<file path="config.mk">
export PLATFORM = ihp-sg13g2
export DESIGN_NAME = vga_mode_sequencer
export DESIGN_NICKNAME = d
export VERILOG_FILES = /design/src/rtl/vga_mode_pkg.sv /design/src/rtl/vga_mode_sequencer_toggle_sync.sv /design/src/rtl/vga_mode_sequencer.sv
export SDC_FILE = /design/constraint.sdc
export NUM_CORES = 1
export LEC_CHECK = 0
export BUFFER_PORTS_ARGS = -buffer_cell sg13g2_buf_2
export CORE_AREA = 24 24 138 141
export DETAILED_ROUTE_END_ITERATION = 16
export DIE_AREA = 0 0 162 165
export PLACE_DENSITY = 0.76
export SYNTH_ARGS = -nofsm -noshare
export SYNTH_HDL_FRONTEND = slang
export SYNTH_SLANG_ARGS = --single-unit
</file>
<file path="constraint.sdc">
create_clock -name clk -period 3.3 [get_ports clk]
set_clock_uncertainty 0.1 [all_clocks]
set_input_delay 0.165 -clock clk [delete_from_list [all_inputs] [get_ports clk]]
set_output_delay 0.165 -clock clk [all_outputs]
set_load 0.02 [all_outputs]
</file>
<file path="src/rtl/vga_mode_pkg.sv">
// Shared mode encodings, FSM state type and counter widths for the
// resolution-change sequencer.
package vga_mode_pkg;

    localparam logic [1:0] MODE_VGA  = 2'd0;
    localparam logic [1:0] MODE_SVGA = 2'd1;
    localparam logic [1:0] MODE_XGA  = 2'd2;
    localparam logic [1:0] MODE_VESA = 2'd3;

    typedef enum logic [1:0] {
        IDLE   = 2'd0,
        DRAIN  = 2'd1,
        BLANK  = 2'd2,
        SETTLE = 2'd3
    } state_t;

    localparam int DCNT_W = 20;
    localparam int TCNT_W = 22;
    localparam int FCNT_W = 4;

endpackage

</file>
<file path="src/rtl/vga_mode_sequencer_toggle_sync.sv">
// Brings one frame toggle from a pixel-clock domain into clk and turns each
// toggle into a single-cycle pulse.
module toggle_sync (
    input  logic i_clk,
    input  logic i_reset,
    input  logic i_toggle,
    output logic o_pulse
);

    logic r_sync_p0;
    logic r_sync_p1;
    logic r_edge_p2;

    always_ff @(posedge i_clk) begin
        if (i_reset) begin
            r_sync_p0 <= 1'b0;
            r_sync_p1 <= 1'b0;
            r_edge_p2 <= 1'b0;
        end else begin
            r_sync_p0 <= i_toggle;
            r_sync_p1 <= r_sync_p0;
            r_edge_p2 <= r_sync_p1;
        end
    end

    // Any level change after the synchronizer is one frame
    assign o_pulse = r_sync_p1 ^ r_edge_p2;

endmodule

</file>
<file path="src/rtl/vga_mode_sequencer.sv">
// Glitch-free resolution-change controller: debounces the mode switches and
// moves the output mux select only on frame boundaries, behind a forced blank.
module vga_mode_sequencer
    import vga_mode_pkg::*;
#(
    parameter int unsigned DEBOUNCE_CYCLES = 1_000_000,
    parameter int unsigned BLANK_FRAMES    = 2,
    parameter int unsigned TIMEOUT_CYCLES  = 4_000_000
) (
    input  logic       clk,
    input  logic       reset,
    input  logic [1:0] sw,
    input  logic [3:0] frame_toggle,
    output logic [1:0] rez,
    output logic       blank,
    output logic       busy,
    output logic       switch_err
);

    if (BLANK_FRAMES < 1 || BLANK_FRAMES > 15) begin : g_blank_frames_check
        $error("vga_mode_sequencer: BLANK_FRAMES must be within 1..15");
    end

    localparam logic [DCNT_W-1:0] DCNT_MAX = DCNT_W'(DEBOUNCE_CYCLES - 1);
    localparam logic [TCNT_W-1:0] TCNT_MAX = TCNT_W'(TIMEOUT_CYCLES - 1);
    localparam logic [FCNT_W-1:0] FCNT_END = FCNT_W'(BLANK_FRAMES);

    logic [3:0] w_pulse;

    for (genvar g = 0; g < 4; g++) begin : g_frame_sync
        toggle_sync u_toggle_sync (
            .i_clk    (clk),
            .i_reset  (reset),
            .i_toggle (frame_toggle[g]),
            .o_pulse  (w_pulse[g])
        );
    end

    // Switch synchronizer and debouncer
    logic [1:0]        r_sw_p0;
    logic [1:0]        r_sw_p1;
    logic [1:0]        r_cand;
    logic [DCNT_W-1:0] r_dcnt;
    logic [1:0]        r_sw_stable;

    always_ff @(posedge clk) begin
        if (reset) begin
            r_sw_p0     <= 2'd0;
            r_sw_p1     <= 2'd0;
            r_cand      <= 2'd0;
            r_dcnt      <= '0;
            r_sw_stable <= 2'd0;
        end else begin
            r_sw_p0 <= sw;
            r_sw_p1 <= r_sw_p0;
            if (r_sw_p1 != r_cand) begin
                r_cand <= r_sw_p1;
                r_dcnt <= '0;
            end else if (r_dcnt != DCNT_MAX) begin
                r_dcnt <= r_dcnt + 1'b1;
            end else begin
                r_sw_stable <= r_cand;
            end
        end
    end

    // Sequencer FSM and its registered outputs
    state_t            r_state;
    state_t            w_state_nxt;
    logic [1:0]        r_rez;
    logic              r_blank;
    logic              r_busy;
    logic              r_err;
    logic [1:0]        r_target;
    logic [FCNT_W-1:0] r_fcnt;
    logic [TCNT_W-1:0] r_tcnt;

    logic [1:0]        w_rez_nxt;
    logic              w_blank_nxt;
    logic              w_busy_nxt;
    logic              w_err_nxt;
    logic [1:0]        w_target_nxt;
    logic [FCNT_W-1:0] w_fcnt_nxt;
    logic [TCNT_W-1:0] w_tcnt_nxt;

    logic              w_pulse_rez;
    logic              w_tmo;
    logic              w_evt;
    logic [FCNT_W-1:0] w_fcnt_inc;

    assign w_pulse_rez = w_pulse[r_rez];
    assign w_tmo       = (r_state != IDLE) && (r_tcnt == TCNT_MAX);
    // A pulse and a timeout in the same cycle are a single event
    assign w_evt       = w_pulse_rez | w_tmo;
    assign w_fcnt_inc  = r_fcnt + 1'b1;

    always_ff @(posedge clk) begin
        if (reset) begin
            r_state  <= SETTLE;
            r_rez    <= MODE_VGA;
            r_blank  <= 1'b1;
            r_busy   <= 1'b1;
            r_err    <= 1'b0;
            r_target <= MODE_VGA;
            r_fcnt   <= '0;
            r_tcnt   <= '0;
        end else begin
            r_state  <= w_state_nxt;
            r_rez    <= w_rez_nxt;
            r_blank  <= w_blank_nxt;
            r_busy   <= w_busy_nxt;
            r_err    <= w_err_nxt;
            r_target <= w_target_nxt;
            r_fcnt   <= w_fcnt_nxt;
            r_tcnt   <= w_tcnt_nxt;
        end
    end

    always_comb begin
        w_state_nxt = r_state;
        case (r_state)
            IDLE: begin
                if (r_sw_stable != r_rez) w_state_nxt = DRAIN;
            end
            DRAIN: begin
                if (r_sw_stable == r_rez) w_state_nxt = IDLE;
                else if (w_evt)           w_state_nxt = BLANK;
            end
            BLANK: begin
                if (w_evt && (w_fcnt_inc == FCNT_END)) w_state_nxt = SETTLE;
            end
            SETTLE: begin
                if (w_evt) w_state_nxt = IDLE;
            end
            default: w_state_nxt = SETTLE;
        endcase
    end

    always_comb begin
        w_rez_nxt    = r_rez;
        w_blank_nxt  = r_blank;
        w_busy_nxt   = (w_state_nxt != IDLE);
        w_err_nxt    = r_err | w_tmo;
        w_target_nxt = r_target;
        w_fcnt_nxt   = r_fcnt;
        w_tcnt_nxt   = r_tcnt + 1'b1;

        // The wait timer restarts on every state entry and every accepted event
        if (r_state == IDLE || w_state_nxt != r_state || w_evt) begin
            w_tcnt_nxt = '0;
        end

        case (r_state)
            IDLE: begin
                if (r_sw_stable != r_rez) w_target_nxt = r_sw_stable;
            end
            DRAIN: begin
                w_target_nxt = r_sw_stable;
                if ((r_sw_stable != r_rez) && w_evt) begin
                    w_blank_nxt = 1'b1;
                    w_fcnt_nxt  = '0;
                end
            end
            BLANK: begin
                if (w_evt) begin
                    w_fcnt_nxt = w_fcnt_inc;
                    if (w_fcnt_inc == FCNT_END) w_rez_nxt = r_target;
                end
            end
            SETTLE: begin
                if (w_evt) w_blank_nxt = 1'b0;
            end
            default: ;
        endcase
    end

    assign rez        = r_rez;
    assign blank      = r_blank;
    assign busy       = r_busy;
    assign switch_err = r_err;

endmodule
</file>
-- Yosys cells after proc, flatten, opt, wreduce, memory -nomap -nowiden
Cells that the tools add are included.
- output and inout bits: 5
- input port bits: 8
- logic and storage cells: 85
- flip-flop bits (word level): 75
- bitwise gates (word level): 8
- equal/unequal tests: 14
- multiplexer cells: 16
- reductions and logical operators: 18
- order comparisons: 1
- add/sub/neg operators: 3
- operators with widths (cell ; number):
    $add 22x1->22 const B ; 1
    $eq 22x22->1 const B ; 1
    $add 20x1->20 const B ; 1
    $ne 20x20->1 const B ; 1
    $mux 2 ; 6
    $reduce_bool 2->1 ; 5
    $reduce_and 3->1 ; 3
    $mux 4 ; 2
    $ne 2x2->1 const B ; 4
    $pmux 2 s4 ; 1
    $pmux 4 s2 ; 1
    $ne 2x2->1 ; 3
    $add 4x1->4 const B ; 1
    $eq 2x2->1 const B ; 2
    $eq 4x2->1 const B ; 1
    $pmux 2 s2 ; 1
    $reduce_and 2->1 ; 2
    $reduce_or 2->1 ; 2
    $xor 1x1->1 ; 4
    $logic_and 1x1->1 ; 3
    $lt 2x3->1 const B ; 1
    $mux 1 ; 3
    $bmux 1 s2 ; 1
    $eq 2x1->1 const B ; 1
    6 further kinds ; 9

-- Depth between registers and ports, before layout
Gate-level depths: netlist of run 1.
- depth after elaboration: 11
- depth in mapped cells: 10

-- Hierarchy
From an unflattened synthesis of run 1, not the netlist that was laid out.
- cell total of the unflattened synthesis: 340
- area total of the unflattened synthesis: 6364.9 um^2
- by module, submodules not included (module ; cells an instance ; seq. area each (um^2) ; area an instance (um^2) ; times used):
    vga_mode_sequencer ; 308 ; 3086.3 ; 5581.1 ; 1
    toggle_sync ; 8 ; 147.0 ; 196.0 ; 4

-- Worst setup path after synthesis of run 1
No wires, ideal clock.
- path kind: register to register
- from: register r_tcnt[0]
- to: register r_tcnt[18]
- buffers on the path: 4
- data required time: 3080 ps
- stages on the path, launching flop included: 11
- slack: 1895 ps
- clock period less this slack: 1405 ps
- arrival: 1185 ps
- library setup time: 120 ps
- cells stage by stage: dfrbpq_1 > and4_1 > buf_4 > nand2_2 > nor4_2 > or2_1 > buf_8 > or2_1 > buf_8 > buf_8 > nor2_1
- word-level cells in the longest chain between the ends: 10
- elaborated cells between the ends (all ways): 14
- those cells by class: add/sub (1); eq/ne (2); mux (5); bitwise (1); reduce/logical (5)
- ends and longest elaborated chain (element ; RTL line ; text):
    from (decl) ; vga_mode_sequencer.sv:76 ; logic [TCNT_W-1:0] r_tcnt;
    from (signal assigned) ; vga_mode_sequencer.sv:115 ; r_tcnt <= w_tcnt_nxt;
    $eq 22x22->1 ; vga_mode_sequencer.sv:92 ; assign w_tmo = (r_state != IDLE) && (r_tcnt == TCNT_MAX);
    $logic_and 1x1->1 ; vga_mode_sequencer.sv:92 ;
    $or 1x1->1 ; vga_mode_sequencer.sv:94 ; assign w_evt = w_pulse_rez | w_tmo;
    $mux 2 or $logic_and 1x1->1 (tied branches) ; vga_mode_sequencer.sv:127, vga_mode_sequencer.sv:130 ;
    $mux 2 (on tied branches) ; vga_mode_sequencer.sv:126, vga_mode_sequencer.sv:130 ;
    $pmux 2 s4 ; vga_mode_sequencer.sv:121 ; case (r_state)
    $ne 2x2->1 ; vga_mode_sequencer.sv:149 ; if (r_state == IDLE || w_state_nxt != r_state || w_evt) begin
    $logic_or 1x1->1 (2 in series) ; vga_mode_sequencer.sv:149 ;
    $reduce_or 2->1 (no source line) ; n/a ;
Parallel ways exist; a longest one is shown, timed or not.
A chain may end at the register's enable or synchronous reset.

-- Final worst setup path of run 1
- from: register r_tcnt[0]
- to: register r_tcnt[1]
Same word-level chain as after synthesis.

==> results of run 1 <==
==> flip-flops by register name, summed over array words and instances (netlist names), 4 cells and up <==
register	count
r_tcnt	22
r_dcnt	20
g_frame_sync.u_toggle_sync.r_edge_p2	4
g_frame_sync.u_toggle_sync.r_sync_p0	4
g_frame_sync.u_toggle_sync.r_sync_p1	4
r_fcnt	4
==> critical path: cells and delay by family, from the launching register on <==
kind / cells / cell delay (ns)
flops: 1 / 0.22
buf+inv: 2 / 0.38
simple gates: 6 / 1.08
==> synth_stat cells, types with 2 or more instances <==
library cell,instances
a21o_1,3
a21oi_1,13
and2_1,10
and3_1,5
and4_1,6
buf_1,6
buf_8,4
dfrbpq_1,75
inv_1,9
mux2_1,4
nand2_1,15
nand2b_1,6
nand3_1,17
nand4_1,10
nor2_1,53
nor2b_1,21
nor3_1,4
nor4_1,3
o21ai_1,11
or2_1,2
or4_1,2
xnor2_1,15
xor2_1,30
==> cells by family (layout without fill, tap and decap cells) <==
family	count (synthesis)	in the layout
xor gates and xnor gates	45	45
buffers and inverters	21	58
muxes	5	5
and+or+nand+nor	159	159
AOI/OAI and AO/OA	27	27
other	1	75
DFF	75	75
==> worst max path at each step <==
stage                            endpoint  slack [ns]                  from
floorplan           r_tcnt[18]$_SDFF_PP0_        1.90  r_tcnt[0]$_SDFF_PP0_
global placement     r_tcnt[1]$_SDFF_PP0_        1.48  r_tcnt[0]$_SDFF_PP0_
detailed placement   r_tcnt[1]$_SDFF_PP0_        1.39  r_tcnt[0]$_SDFF_PP0_
CTS                  r_tcnt[1]$_SDFF_PP0_        1.38  r_tcnt[0]$_SDFF_PP0_
global route         r_tcnt[7]$_SDFF_PP0_        1.18  r_tcnt[0]$_SDFF_PP0_
finish               r_tcnt[1]$_SDFF_PP0_        1.38  r_tcnt[0]$_SDFF_PP0_
==> layout make-up <==
cell class	count	area, µm²	area share
sequential	75	3670	0.496
multi-input combinational	236	2450	0.331
tie	75	544	0.0734
clock buffer	17	392	0.0529
timing repair buffer	27	272	0.0367
inverter	9	49.0	0.00661
clock inverter	5	27.2	0.00367
==> report_power, final <==
part | internal [µW] | total (µW) | switching [µW]
Clock | 369 | 601 | 232
Combinational | 23.8 | 61.6 | 37.7
Sequential | 1250 | 1250 | 7.61
Total | 1640 | 1920 | 277
==> per-stage QoR <==
step	hold WS [ns]	total power (µW)	area [µm²]	worst slack (ns)	util
finish	0.0167	1920	7410	1.38	0.575
global route	0.00830	1980	7410	1.18	0.575
CTS	0.0141	1930	7410	1.38	0.575
detailed placement	0.148	1320	6890	1.39	0.534
global placement	0.149	1320	6890	1.48	0.534
floorplan	0.146	1320	6880	1.90	-
==> metal layers <==
layer | global-route usage | up-vias
Metal1 | - | 1318
Metal4 | 0 | 0
Metal2 | 0.124 | 961
Metal3 | 0.0681 | 10
Metal5 | 0 | -
==> what timing repair did <==
action                                  in CTS  in global routing
hold buffers                                 6                  0
endpoints found under the hold margin        6                  0
endpoints found under the setup margin       0                  0
==> results.md, run 1 <==
* Required @ worst endpoint at 3.41 ns
* Setup-failing EPs final at 0
* Xor/xnor cell area share of the yosys netlist at 0.103
* CTS tree: done
* Number of well taps at 0
* R2r endpoint: r_tcnt[1]$_SDFF_PP0_
* Maximum VDD drop at 0.00178 V
* Worst path cell trace: and4_1, nand2_2, nor4_2, or2_1, or2_1, buf_1, buf_1, nor2_1
* Clock slew at reported path FFs at 0.03 ns
* Worst skew pair latency at 0.33 ns
* Final setup TNS at 0 ns
* Vias in the first global route at 2,409
* RSZ-0062 raised after global routing: false
* YS warnings at 1
* Routed Antenna Nets at 0
* Global-route wire length before repair at 14,000 µm
* Final slew viol count at 0
* H-tree depth at 4
* Worst r2r path cells at 8
* Remaining Overflow, GRT at 0
* Initial Utilization at 0.492
* Area contributors post-synth: dfrbpq_1 58%, xor2_1 6.9%, nor2_1 6.1%
* Row cnt at 30
* Min-delay src: reset
* Pleak at 0.374 µW
* Post-cts sizing count at 0
* Seq/Total Area, Yosys at 0.579
* Port Buffers at 12
* DR DRC count at 0
* Max-fanout violation count at 1
* Top FF cell, synth: dfrbpq_1
* Syn_area_per_cell at 19.1 µm²
* Yosys reg bits at 75
* Critical path fanouts, max at 8
* Synth unique cells at 32
* Largest family of logic cells by synthesized area: simple AND/OR/NAND/NOR gates
* Metal4 Wirelength at 29 µm
* Status: finished with violations
* First-pass iteration count of the detailed router at 4
* Layout Nets at 449
* Critical path class: flop to flop
* Top cell type by total area after synthesis: dfrbpq_1
* Layout area overhead at 16.8%
* Pin count of the biggest net entering global routing at 17
* Fillers at 685
* Tcrit/Tclk final at 0.581
* Via Count at 2,289
* I/O pin total at 13
* Post-synthesis mux area share at 0.0174
* Crit end category: flop
* Metal3 wire len at 3080 µm
* Gp weighted congestion at 0.462
* Commonest cells after routing, fill and taps aside: 75 x dfrbpq_1, 75 x tiehi, 53 x nor2_1
* Launching point of the worst reg2reg path: r_tcnt[0]$_SDFF_PP0_
* Top-area cell type share of the netlist area at 0.579
* Die Wd at 162 µm
* Top Metal Used: Metal4
* CP max stage delay at 0.28 ns
* DR iter-0 viols at 112
* Compound-Gate Fraction of Synth Area at 0.0403
* Max cap viols at 0
* Clock buffer count from CTS at 17
* Inserted Diodes at 0
* Die Y-Extent at 165 µm
* Minimum clock period at 1.92 ns
* Core ar. at 12,900 µm²
* Final std cells w/o fill at 444
* Hold Fails Final Rpt at 0
* Layout cell share with drive strength beyond 1 at 0.0721
* Critical path launch point type: flop
* Vias/cell at 5.16
* GRT Overall Usage at 0.0462
* Syn Inst Count at 333
* Worst-Margin Slew at 0.280 ns
* Metal2 Wirelength at 4870 µm
* Simple-gate share of the synthesized area at 0.226
* Post-Route WL at 7980 µm
* Max_slew headroom at 0.888
* Die area at 26,700 µm²
* Slowest cell on crit path: and4_1
* PD cells at 259 nW/µm²
* Synthesized cell area at 6340 µm²
* F_max at 0.521 GHz
* Setup Buffers After CTS at 0
* Hold Path Stages at 3
* Root buffer cell: buf_4
* Dpl cells at 416
* Initial antenna violation count at 0
* Worst Path Arrival at 2.02 ns
* Hold EP: r_state[1]$_SDFF_PP1_
* Max Buffers Root-to-Sink at 2
* Clock Sinks at 75
* Reg2Reg Setup Slack at 1.38 ns
* Hpwl dp at 5810 µm
* Worst min path class: input pin to flop
* DR WL/cell at 18.0 µm
* Failing checks: fanout limit
Power figures use the tool's default switching activity.
==> run 2: changes to the inputs <==
==> constraint.sdc (replaced) <==
create_clock -name clk -period 1.9 [get_ports clk]
set_clock_uncertainty 0.1 [all_clocks]
set_input_delay 0.095 -clock clk [delete_from_list [all_inputs] [get_ports clk]]
set_output_delay 0.095 -clock clk [all_outputs]
set_load 0.02 [all_outputs]
==> results.md, run 2 (synthesized netlist as in run 1, its figures left out) <==
* Hpwl dp at 6090 µm
* Final std cells w/o fill at 445
* Metal2 Wirelength at 4850 µm
* Global-route wire length before repair at 13,600 µm
* Inserted Diodes at 0
* Crit end category: flop
* Row cnt at 30
* Setup-failing EPs final at 0
* Sw Ratio at 0.146
* Vias in the first global route at 2,353
* Post-Route WL at 8110 µm
* Pleak at 0.376 µW
* H-tree depth at 4
* Clock buffer count from CTS at 17
* Layout Nets at 450
* Clock Sinks at 75
* Required @ worst endpoint at 2.01 ns
* Most frequent CP cell: or2_1
* Most flop-heavy register: r_tcnt
* DR WL/cell at 18.2 µm
* Die Wd at 162 µm
* Minimum clock period at 1.66 ns
* Root buffer cell: buf_4
* CP Launch Point: r_tcnt[0]$_SDFF_PP0_
* Max_slew headroom at 0.889
* Dpl cells at 416
* Core ar. at 12,900 µm²
* Pin count of the biggest net entering global routing at 17
* Top Metal Used: Metal4
* Final setup TNS at 0 ns
* Layout area overhead at 17.1%
* P_int at 2850 µW
* DR DRC count at 0
* Die area at 26,700 µm²
* Layout cell share with drive strength beyond 1 at 0.0764
* Clock slew at reported path FFs at 0.03 ns
* PD cells at 449 nW/µm²
* Status: finished with violations
* PnR Total Power at 3340 µW
* Critical path launch point type: flop
* Slowest cell on crit path: and4_1
* Launching point of the worst reg2reg path: r_tcnt[0]$_SDFF_PP0_
* Hold Fails Final Rpt at 0
* Delay-heaviest family, CP: simple AND/OR/NAND/NOR gates
* Critical path fanouts, max at 8
* F_max at 0.603 GHz
* CTS tree: done
* Clk pwr share at 0.314
* Max-fanout violation count at 1
* Metal3 wire len at 3170 µm
* Metal4 Wirelength at 84 µm
* Gate power share at 0.033
* Min-delay src: r_sw_p0[0]$_SDFF_PP0_
* Die Y-Extent at 165 µm
* Initial Utilization at 0.492
* Tcrit/Tclk final at 0.873
* Worst Path Arrival at 1.77 ns
* Remaining Overflow, GRT at 0
* Worst-Margin Slew at 0.279 ns
* Worst path cell trace: and4_1, nand2_2, nor4_2, or2_1, or2_1, buf_2, nor2_1
* RSZ-0062 raised after global routing: false
* Cell Area, Placed at 6900 µm²
* Cell area after layout at 7430 µm²
* DR iter-0 viols at 145
* Via Count at 2,285
* Initial antenna violation count at 0
* Critical path class: flop to flop
* First-pass iteration count of the detailed router at 4
* I/O pin total at 13
* Commonest cells after routing, fill and taps aside: 75 x dfrbpq_1, 75 x tiehi, 53 x nor2_1
* Failing checks: fanout limit
* Port Buffers at 12
* Switching power at 486 µW
* Seq pwr share at 0.653
* Vias/cell at 5.13
* Max FFs per register at 22
* WP buf/inv at 1
* Number of well taps at 0
* Worst skew pair latency at 0.33 ns
* Gp weighted congestion at 0.462
* Max Buffers Root-to-Sink at 2
* CP max stage delay at 0.27 ns
* Routed Antenna Nets at 0
* Final slew viol count at 0
* GRT Overall Usage at 0.0450
* Worst min path class: flop to flop
* Top flop regs: r_tcnt (22), r_dcnt (20)
* Max cap viols at 0
* Maximum VDD drop at 0.00318 V
==> run 2: layout make-up <==
cell class	instances	area [µm²]
clock buffer	17	392
clock inverter	5	27.2
fill	675	5470
sequential	75	3670
timing repair buffer	28	292
multi-input combinational	236	2450
inverter	9	49.0
tie	75	544
==> run 2: worst paths after layout <==
check / slack [ns] / cells past startpoint / to
hold reg to reg: 0.16 / 1 / r_sw_p1[0]$_SDFF_PP0_
setup reg to reg: 0.24 / 7 / r_tcnt[7]$_SDFF_PP0_
setup / recovery: 0.24 / 7 / r_tcnt[7]$_SDFF_PP0_
hold / removal: 0.16 / 1 / r_sw_p1[0]$_SDFF_PP0_
==> run 2: stage by stage <==
| stage | util | setup slack [ns] | hold slack (ns) |
|---|---|---|---|
| floorplan | - | 0.495 | 0.0851 |
| global placement | 0.535 | 0.315 | 0.148 |
| detailed placement | 0.535 | 0.244 | 0.148 |
| CTS | 0.576 | 0.232 | 0.157 |
| global route | 0.576 | 0.0932 | 0.164 |
| finish | 0.576 | 0.242 | 0.157 |
==> run 2: power groups by stage <==
stage                     clock (µW)  combinational, µW  sequential (µW)
after floorplan                    0               87.8             2200
after global placement             0               95.7             2200
after detailed placement           0               98.1             2200
after CTS                       1080                107             2180
after global routing            1140                123             2180
final                           1050                109             2180
==> run 2: worst reg2reg max path, stage by stage, from the launching register on <==
cell and delay (ns):
dfrbpq_1 0.23, and4_1 0.27, nand2_2 0.07, nor4_2 0.24, or2_1 0.21, or2_1 0.20, buf_2 0.16, nor2_1 0.05
==> run 2: what timing repair did <==
item / 4_1_cts / 5_1_grt
hold buffers: 7 / 0
setup buffers: 0 / 0
hold endpoints to repair: 24 / 0
resized for setup: 0 / 0
==> run 2: metal layers <==
metal   up-vias  track usage
Metal1     1319            -
Metal2      936        0.124
Metal3       30       0.0640
Metal4        0            0
Metal5        -            0
==> run 3: changes to the inputs <==
--- a/config.mk
+++ b/config.mk
@@ -5,11 +5,11 @@
 export SDC_FILE = /design/constraint.sdc
 export NUM_CORES = 1
 export LEC_CHECK = 0
-export BUFFER_PORTS_ARGS = -buffer_cell sg13g2_buf_2
 export CORE_AREA = 24 24 138 141
 export DETAILED_ROUTE_END_ITERATION = 16
 export DIE_AREA = 0 0 162 165
-export PLACE_DENSITY = 0.76
+export DONT_BUFFER_PORTS = 1
+export PLACE_DENSITY = 0.75
 export SYNTH_ARGS = -nofsm -noshare
 export SYNTH_HDL_FRONTEND = slang
 export SYNTH_SLANG_ARGS = --single-unit
==> results.md, run 3 (synthesized netlist as in run 1, its figures left out) <==
* Clock Sinks at 75
* DR DRC count at 0
* Worst hold slack at 0.124 ns
* Final slew viol count at 0
* Fillers at 686
* Critical path class: flop to flop
* Clock buffer count from CTS at 17
* Hold Fails Final Rpt at 0
* Max cap viols at 0
* Commonest cells after routing, fill and taps aside: 75 x dfrbpq_1, 75 x tiehi, 53 x nor2_1
* Root buffer cell: buf_4
* Inserted Diodes at 0
* DR WL/cell at 19.1 µm
* Gp weighted congestion at 0.464
* Core ar. at 12,900 µm²
* Pin count of the biggest net entering global routing at 29
* Failing checks: fanout limit
* F_max at 0.622 GHz
* Global-route wire length before repair at 14,200 µm
* Clock slew at reported path FFs at 0.03 ns
* Post-cts sizing count at 0
* GRT Overall Usage at 0.0469
* Via Count at 2,283
* Top flop regs: r_tcnt (22), r_dcnt (20)
* Worst skew pair latency at 0.33 ns
* Layout cell share with drive strength beyond 1 at 0.0461
* Port Buffers at 0
* Row cnt at 30
* DR iter-0 viols at 117
* Worst Path Arrival at 1.71 ns
* Setup-failing EPs final at 0
* Layout Nets at 439
* Critical path fanouts, max at 8
* Status: finished with violations
* Max_slew headroom at 0.886
* Max Buffers Root-to-Sink at 2
* PD cells at 453 nW/µm²
* Initial antenna violation count at 0
* Hpwl dp at 6070 µm
* Final setup margin at 0.292 ns
* I/O pin total at 13
* Maximum VDD drop at 0.00340 V
* Worst min path class: input pin to flop
* CTS tree: done
* H-tree depth at 4
* Max FFs per register at 22
* Worst-Margin Slew at 0.286 ns
* Metal3 wire len at 3350 µm
* Tcrit/Tclk final at 0.846
* Vias/cell at 5.26
* RSZ-0062 raised after global routing: false
* Layout area overhead at 15.5%
* Final setup TNS at 0 ns
* Pre-CTS setup slack at 0.279 ns
* Routed Antenna Nets at 0
* Required @ worst endpoint at 2.00 ns
* Most flop-heavy register: r_tcnt
* Initial Utilization at 0.492
* Metal2 Wirelength at 4820 µm
* Remaining Overflow, GRT at 0
* Max-fanout violation count at 1
* Metal4 Wirelength at 128 µm
* Number of well taps at 0
* Critical path launch point type: flop
* Pleak at 0.379 µW
* First-pass iteration count of the detailed router at 4
* Crit end category: flop
* Die area at 26,700 µm²
* Post-Route WL at 8300 µm
* Minimum clock period at 1.61 ns
* Die Wd at 162 µm
* Die Y-Extent at 165 µm
* Vias in the first global route at 2,383
-- run 3: changes by cell type in the layout (fill, tap and decap cells not counted) --
| cell | delta |
|---|---|
| buf_2 | -14 |
| buf_1 | +3 |
-- run 3: layout make-up --
type                            count  area, µm²  area share
Clock buffer                       17        392      0.0535
Inverter                            9       49.0     0.00669
Sequential cell                    75       3670       0.501
Multi-Input combinational cell    236       2450       0.335
Tie cell                           75        544      0.0743
Timing Repair Buffer               17        187      0.0255
Clock inverter                      5       27.2     0.00371
-- run 3: worst paths after layout --
check	startpoint	to	slack, ns	depth (start not counted)
worst max-delay path	r_tcnt[0]$_SDFF_PP0_	r_tcnt[2]$_SDFF_PP0_	0.29	7
worst min-delay path	frame_toggle[1]	g_frame_sync[1].u_toggle_sync.r_sync_p0$_SDFF_PP0_	0.12	2
worst max register to register	r_tcnt[0]$_SDFF_PP0_	r_tcnt[2]$_SDFF_PP0_	0.29	7
worst min register to register	r_sw_p0[0]$_SDFF_PP0_	r_sw_p1[0]$_SDFF_PP0_	0.16	1
-- run 3: worst max-delay path, cell delays in order (launching register included) --
cell      delay, ns
dfrbpq_1       0.23
and4_1         0.28
nand2_2        0.07
nor4_2         0.15
or2_1          0.18
or2_1          0.19
buf_1          0.20
nor2_1         0.08
-- run 3: repair_timing --
| item | CTS | global route |
|---|---|---|
| endpoints found under the hold margin | 33 | 0 |
| hold buffers | 7 | 0 |
| setup buffers | 0 | 0 |
-- run 3: per-layer routing --
layer   share of wire  track usage
Metal5              0            0
Metal4          0.015            0
Metal3           0.40       0.0677
Metal2           0.58        0.127
-- run 3: where the power goes --
| part | switching (µW) | total [µW] | internal [µW] |
|---|---|---|---|
| logic | 63.6 | 101 | 37.4 |
| registers | 15.9 | 2180 | 2160 |
| clock network | 396 | 1040 | 641 |
-- run 3: through the flow --
| stage | cell area [µm²] | std cells | utilization | power [µW] |
|---|---|---|---|---|
| detailed placement | 6760 | 401 | 0.524 | 2280 |
| floorplan | 6880 | 407 | - | 2280 |
| finish | 7330 | 434 | 0.568 | 3320 |
| global placement | 6760 | 401 | 0.524 | 2280 |
| global route | 7330 | 434 | 0.568 | 3440 |
| CTS | 7300 | 430 | 0.566 | 3340 |
